$ cat config.mk
export PLATFORM = ihp-sg13g2
export DESIGN_NAME = axi_wr_arbiter
export DESIGN_NICKNAME = d
export VERILOG_FILES = /design/src/rtl/axi_wr_pkg.sv /design/src/rtl/rr_arb2.sv /design/src/rtl/axi_wr_arbiter.sv
export SDC_FILE = /design/constraint.sdc
export NUM_CORES = 1
export LEC_CHECK = 0
export ABC_CLOCK_PERIOD_IN_PS = 1000
export BUFFER_PORTS_ARGS = -buffer_cell sg13g2_buf_2
export CAP_MARGIN = 20
export CORE_AREA = 20 20 83 86
export DETAILED_ROUTE_END_ITERATION = 8
export DIE_AREA = 0 0 103 106
export GPL_TIMING_DRIVEN = 1
export PLACE_DENSITY = 0.39
export REMOVE_ABC_BUFFERS = 1
export SKIP_LAST_GASP = 1
export SLEW_MARGIN = 20
export SYNTH_ARGS = -nofsm -noshare
export SYNTH_HDL_FRONTEND = slang
export SYNTH_SLANG_ARGS = --single-unit
$ cat constraint.sdc
create_clock -name ACLK -period 1 [get_ports ACLK]
set_clock_uncertainty 0.05 [all_clocks]
set_input_delay 0.05 -clock ACLK [delete_from_list [all_inputs] [get_ports ACLK]]
set_output_delay 0.05 -clock ACLK [all_outputs]
set_load 0.02 [all_outputs]
$ cat src/rtl/axi_wr_pkg.sv
// Shared types and constants for the 2-master AXI write-path arbiter.
package axi_wr_pkg;

    typedef enum logic [1:0] {
        IDLE = 2'd0,
        AW   = 2'd1,
        W    = 2'd2,
        B    = 2'd3
    } wr_state_t;

    localparam logic GNT_M0 = 1'b0;
    localparam logic GNT_M1 = 1'b1;

endpackage

$ cat src/rtl/rr_arb2.sv
// Combinational 2-way round-robin picker: a lone requester wins, a tie goes
// to the master that was not served last.
module rr_arb2
    import axi_wr_pkg::*;
(
    input  logic [1:0] req,
    input  logic       last,
    output logic       winner
);

    always_comb begin
        winner = GNT_M0;
        if (req == 2'b11) begin
            winner = ~last;
        end else if (req == 2'b10) begin
            winner = GNT_M1;
        end
    end

endmodule

$ cat src/rtl/axi_wr_arbiter.sv
// Write-path owner controller for a 2-master AXI interconnect: AW/W/B steering
// plus the registered W-mux select. Define AXI_W_LEN_CHECK_EN for burst-length checking.
module axi_wr_arbiter
    import axi_wr_pkg::*;
#(
    parameter int unsigned LEN_BITS  = 4,
    parameter logic        INIT_LAST = 1'b1
) (
    input  logic                ACLK,
    input  logic                ARESETn,
    input  logic                AWVALID_M0,
    input  logic                AWVALID_M1,
    input  logic [LEN_BITS-1:0] AWLEN_M0,
    input  logic [LEN_BITS-1:0] AWLEN_M1,
    output logic                AWREADY_M0,
    output logic                AWREADY_M1,
    output logic                AWVALID_S,
    input  logic                AWREADY_S,
    input  logic                WVALID,
    input  logic                WLAST,
    input  logic                WREADY_S,
    output logic                WREADY_M0,
    output logic                WREADY_M1,
    input  logic                BVALID_S,
    output logic                BREADY_S,
    output logic                BVALID_M0,
    output logic                BVALID_M1,
    input  logic                BREADY_M0,
    input  logic                BREADY_M1,
    output logic                gnt,
    output logic                wlast_err
);

    wr_state_t state_q, state_d;
    logic      gnt_q, gnt_d;
    logic      last_q, last_d;
    logic      winner;
    logic      awValidSel, bReadySel;
    logic      awFire, wFire, bFire;

    rr_arb2 u_rr_arb2 (
        .req    ({AWVALID_M1, AWVALID_M0}),
        .last   (last_q),
        .winner (winner)
    );

    assign awValidSel = (gnt_q == GNT_M1) ? AWVALID_M1 : AWVALID_M0;
    assign bReadySel  = (gnt_q == GNT_M1) ? BREADY_M1  : BREADY_M0;
    assign awFire     = (state_q == AW) && awValidSel && AWREADY_S;
    assign wFire      = (state_q == W)  && WVALID && WREADY_S;
    assign bFire      = (state_q == B)  && BVALID_S && bReadySel;
    assign gnt        = gnt_q;

    // Handshakes are decoded from state so the non-owner never sees a ready/valid.
    always_comb begin
        state_d    = state_q;
        gnt_d      = gnt_q;
        last_d     = last_q;
        AWVALID_S  = 1'b0;
        AWREADY_M0 = 1'b0;
        AWREADY_M1 = 1'b0;
        WREADY_M0  = 1'b0;
        WREADY_M1  = 1'b0;
        BREADY_S   = 1'b0;
        BVALID_M0  = 1'b0;
        BVALID_M1  = 1'b0;
        unique case (state_q)
            IDLE: begin
                if (AWVALID_M0 || AWVALID_M1) begin
                    gnt_d   = winner;
                    state_d = AW;
                end
            end
            AW: begin
                AWVALID_S  = awValidSel;
                AWREADY_M0 = (gnt_q == GNT_M0) && AWREADY_S;
                AWREADY_M1 = (gnt_q == GNT_M1) && AWREADY_S;
                if (awFire) begin
                    state_d = W;
                end
            end
            W: begin
                WREADY_M0 = (gnt_q == GNT_M0) && WREADY_S;
                WREADY_M1 = (gnt_q == GNT_M1) && WREADY_S;
                if (wFire && WLAST) begin
                    state_d = B;
                end
            end
            B: begin
                BREADY_S  = bReadySel;
                BVALID_M0 = (gnt_q == GNT_M0) && BVALID_S;
                BVALID_M1 = (gnt_q == GNT_M1) && BVALID_S;
                if (bFire) begin
                    last_d  = gnt_q;
                    state_d = IDLE;
                end
            end
            default: state_d = IDLE;
        endcase
    end

    always_ff @(posedge ACLK or negedge ARESETn) begin
        if (!ARESETn) begin
            state_q <= IDLE;
            gnt_q   <= GNT_M0;
            last_q  <= INIT_LAST;
        end else begin
            state_q <= state_d;
            gnt_q   <= gnt_d;
            last_q  <= last_d;
        end
    end

`ifdef AXI_W_LEN_CHECK_EN
    localparam logic [LEN_BITS:0] CNT_ONE = {{LEN_BITS{1'b0}}, 1'b1};

    logic [LEN_BITS:0]   cnt_q, cnt_d;
    logic [LEN_BITS-1:0] len_q, len_d;
    logic                err_q, err_d;

    // Count is the zero-based index of the beat being accepted, compared to AWLEN.
    always_comb begin
        cnt_d = cnt_q;
        len_d = len_q;
        err_d = 1'b0;
        if (awFire) begin
            cnt_d = '0;
            len_d = (gnt_q == GNT_M1) ? AWLEN_M1 : AWLEN_M0;
        end else if (wFire) begin
            err_d = WLAST ? (cnt_q != {1'b0, len_q}) : (cnt_q == {1'b0, len_q});
            cnt_d = cnt_q + CNT_ONE;
        end
    end

    always_ff @(posedge ACLK or negedge ARESETn) begin
        if (!ARESETn) begin
            cnt_q <= '0;
            len_q <= '0;
            err_q <= 1'b0;
        end else begin
            cnt_q <= cnt_d;
            len_q <= len_d;
            err_q <= err_d;
        end
    end

    assign wlast_err = err_q;
`else
    logic unusedAwLen;
    assign unusedAwLen = ^{AWLEN_M0, AWLEN_M1};
    assign wlast_err   = 1'b0;
`endif

endmodule
# After elaboration in Yosys (flattened, before gate mapping)
# Index checks and enable logic that the tools add are counted.
# W data, S select, Z words.
# totals
output_inout_bits	10
regBits	4
wordCells	49
inputBits	19
# classes
eq_ne	9
n_reduce_logical	18
n_mux	17
bitwise_logic	2
# ops
operator	n
$logic_and A1 B1 Y1	13
$mux W1	12
$eq A2 B2 Y1 const B	4
$mux W2	4
$pmux W2 S4	1
$ne A2 B2 Y1 const B	3
$reduce_and A2 Y1	2
$reduce_and A4 Y1	1
$eq A2 B1 Y1 const B	1
$logic_not A2 Y1	1
$ne A2 B1 Y1 const B	1
$not A1 Y1	2
$logic_or A1 B1 Y1	1

# Depth between registers and ports, before layout
# logic_depth
word_depth	6
ltp_mapped	4
mapped_depth_nobuf	3

# Hierarchy
# A second synthesis with hierarchy kept.
# hier_totals
cells_unflattened	40
area_unflattened_um2	558.8
# modules_own_cells
mod	seq_area_each_um2	instances	cells_per_inst	area_per_inst_um2
axi_wr_arbiter	196.0	1	38	537.0
rr_arb2	0.0	1	2	21.8

# Worst setup path after synthesis
# Ideal clock, no wire load.
# synth_timing
path_type	register to register
startpoint	register gnt_q, in the netlist gnt
endpoint	register state_q[0]
path_slack_ns	0.183
path_stages_with_launch	4
arrival_time_ns	0.629
synth_period_minus_slack_ns	0.817
required_time_ns	0.812
setup_time_ns	0.138
n_path_buf	0
path_cell_list	dfrbpq_1 -> mux2_1 -> nor2b_1 -> a221oi_1
# synth_via
elab_chain_cells	5
word_cells_on_any_way	8
cone_classes	2 x eq/ne; 2 x mux; 4 x reduce/logical
# synth_rtl
item	line	text
start, declared	axi_wr_arbiter.sv:35	logic gnt_q, gnt_d;
start signal, assigned	axi_wr_arbiter.sv:109	gnt_q <= gnt_d;
$mux W1	axi_wr_arbiter.sv:47	assign awValidSel = (gnt_q == GNT_M1) ? AWVALID_M1 : AWVALID_M0;
$logic_and A1 B1 Y1 (2 in a row)	axi_wr_arbiter.sv:49	assign awFire = (state_q == AW) && awValidSel && AWREADY_S;
$ne A2 B2 Y1 (no source line)	n/a	
$reduce_and A4 Y1 (no source line) (*)	n/a	
end signal, assigned	axi_wr_arbiter.sv:108	state_q <= state_d;
end, declared	axi_wr_arbiter.sv:34	wr_state_t state_q, state_d;
# Mark *: on every way between the ends. The rest lies on a longest branch, timed or not.
# A chain may end at the register's enable or synchronous reset.

# Worst setup path in the final report
# layout_timing
startpoint	register gnt_q, in the netlist gnt
endpoint	output AWVALID_S
# layout_via
elab_chain_cells	2
# layout_rtl
item	line	text
$mux W1	axi_wr_arbiter.sv:47	
$mux W1	axi_wr_arbiter.sv:67	unique case (state_q)
end, declared	axi_wr_arbiter.sv:17	output logic AWVALID_S,
# No other way between the ends.

==> flow_summary.json <==
{
  "crit_path_start_kind": "flop",
  "p_per_area_mw_per_mm2": 1190,
  "grt_usage": 0.0211,
  "setup_tns_ns": 0,
  "p_sw_mw": 0.321,
  "power_frac_comb": 0.432,
  "cp.arrival_ns": 0.80,
  "avgSynthCellArea_um2": 14.0,
  "pwr-share-seq": 0.456,
  "syn_to_final_growth_pct": 33.7,
  "ys_top_cells_by_area": "dfrbpq_1, mux2_1, nor2_1",
  "wl_metal3_um": 711,
  "wl_metal4_um": 0,
  "ant_nets": 0,
  "timing.fmax_mhz": 1110,
  "endpoint_kind": "primary output",
  "num_io_pins": 29,
  "clk_pin_slew_ns": 0.03,
  "period_share": 0.902,
  "die_y_um": 106,
  "synthCells": 39,
  "cts_buffer_depth": 2,
  "fp-row-count": 16,
  "ys_warn_count": 1,
  "synthTopCellsByCount": "inv_1, dfrbpq_1, nor2_1",
  "vias": 337,
  "stdcell_count": 61,
  "finalCriticalPeriod_ns": 0.902,
  "synth_xor_area_frac": 0,
  "cts_num_sinks": 4,
  "coreArea_mm2": 0.00377,
  "synthDistinctLibCells": 19,
  "rsz0062_at_grt": "false",
  "grt_pass1_vias": 385,
  "dieArea_mm2": 0.0109,
  "synth.most_common_cell": "inv_1",
  "die_width_um": 103,
  "wl_metal2_um": 832,
  "yosys.area_share.simple": 0.320,
  "switching_share": 0.370,
  "antenna_found_initial": 0,
  "synth_ff_type": "dfrbpq_1",
  "cts_tree": "done",
  "io_buffers": 19,
  "worstPathRequired_ns": 0.90,
  "status": "completed",
  "post-place-cells": 58,
  "yosysTopAreaCell": "dfrbpq_1",
  "yosysTopAreaCellShare": 0.360,
  "placed_area_um2": 700,
  "critPathMaxFanout": 6,
  "drt_first_pass_iters": 4,
  "cts_setup_buffers": 0,
  "grt_pass1_wl_mm": 2.40,
  "routabilityCongestion": 0.520,
  "drc": 0,
  "tightest_slew_ns": 0.162,
  "viasPerCell": 5.52,
  "grt_util_metal4": 0,
  "min_path_type": "input port to flop",
  "cts_hold_buffers": 0,
  "max_cap_violations": 0,
  "drt_iter0_drc": 16,
  "wl_per_cell_um": 25.3,
  "clk_latency_ns": 0.13,
  "hold_violations": 0,
  "final_cell_area_um2": 728,
  "grt_busiest_layer": "Metal2",
  "synth_comb_area_leader": "simple AND/OR/NAND/NOR gates",
  "slew_headroom": 0.935,
  "h-tree-depth": 1,
  "clkPwrFrac": 0.113,
  "antennaDiodeCount": 0,
  "use_metal2": 0.0501,
  "drv_fanout": 0,
  "drive_gt1_frac": 0.377,
  "path_class": "flop to primary output",
  "power_leakage_nw": 191,
  "nets": 82,
  "synthMuxAreaShare": 0.0667,
  "slew_viol_final": 0,
  "synth_seq_cells": 4,
  "setup_viol": 0,
  "clockRootBuffer": "buf_2",
  "ir_worst_vdd_uv": 3610,
  "p_int_mw": 0.546,
  "overflow": 0,
  "synth_area_um2": 544,
  "wl_mm": 1.54,
  "cts_resized": 0,
  "synth-compound-area-share": 0.133,
  "initial_core_util": 0.144,
  "gr-usage-metal3": 0.0362,
  "grt_max_degree": 9,
  "n_tap_cell": 0,
  "cts_buffers": 3,
  "ys_seq_area_frac": 0.360
}
-- state kept, by name, summed over array words and instances, names as in the netlist --
| name | count |
|---|---|
| state_q | 2 |
| gnt | 1 |
| last_q | 1 |
-- worst paths after layout --
check | start | endpoint | slack (ns) | cells past startpoint
worst max-delay path | gnt | AWVALID_S | 0.1 | 3
worst min-delay path | AWVALID_M0 | gnt | 0.03 | 2
worst max register to register | state_q[1] | state_q[0] | 0.15 | 3
worst min register to register | last_q | last_q | 0.26 | 2
max in group asynchronous | ARESETn | state_q[0] | 0.82 | 1
min in group asynchronous | ARESETn | gnt | 0.06 | 1
-- kinds of logic (layout without fill, tap and decap cells) --
logic type | Yosys count | in the layout
other | 1 | 1
multiplexers | 2 | 2
AO/OA/AOI/OAI | 7 | 7
flip-flops | 4 | 4
AND/OR/NAND/NOR | 18 | 18
buffers and inverters | 7 | 29
-- placed cells by master, fill, tap and decap left out, drive strengths merged, types with 2 or more instances in the layout --
cell type / instances
a21oi: 2
a22oi: 2
and3: 2
buf: 24
dfrbpq: 4
inv: 5
mux2: 2
nand3: 2
nand3b: 2
nand4: 2
nor2: 4
nor2b: 2
nor3: 2
o21ai: 2
-- power groups by stage --
stage               Clock [mW]  Combinational [mW]  Sequential, mW
floorplan                    0               0.214           0.391
global placement             0               0.380           0.399
detailed placement           0               0.380           0.400
CTS                      0.100               0.382           0.399
global route             0.107               0.419           0.410
finish                  0.0976               0.374           0.395
-- worst max-delay path, cell delays in order, from the launching register on --
cell      delay (ns)
dfrbpq_1        0.25
mux2_1          0.22
and3_1          0.10
buf_2           0.09
-- per-layer routing --
| layer | vias to the layer above | part of all wire |
|---|---|---|
| Metal5 | - | 0 |
| Metal4 | 0 | 0 |
| Metal3 | 0 | 0.46 |
| Metal2 | 155 | 0.54 |
| Metal1 | 182 | - |
-- cell type report --
class / count / area [um^2]
flip-flops and latches: 4 / 196
repair buffers: 21 / 187
multi-input cells: 27 / 283
clock buffers: 3 / 27.2
fillers: 289 / 3050
inverters: 5 / 27.2
tie cells: 1 / 7.26
-- stage by stage --
step	utilization	total power, mW	setup slack (ns)	hold slack (ns)
finish	0.193	0.867	0.0984	0.0289
global route	0.193	0.936	0.00138	0.0273
CTS	0.193	0.881	0.0832	0.0218
detailed placement	0.186	0.781	0.143	0.167
global placement	0.186	0.778	0.154	0.166
floorplan	-	0.606	0.182	0.0791
Note: power is estimated with default switching activity, not from simulation.
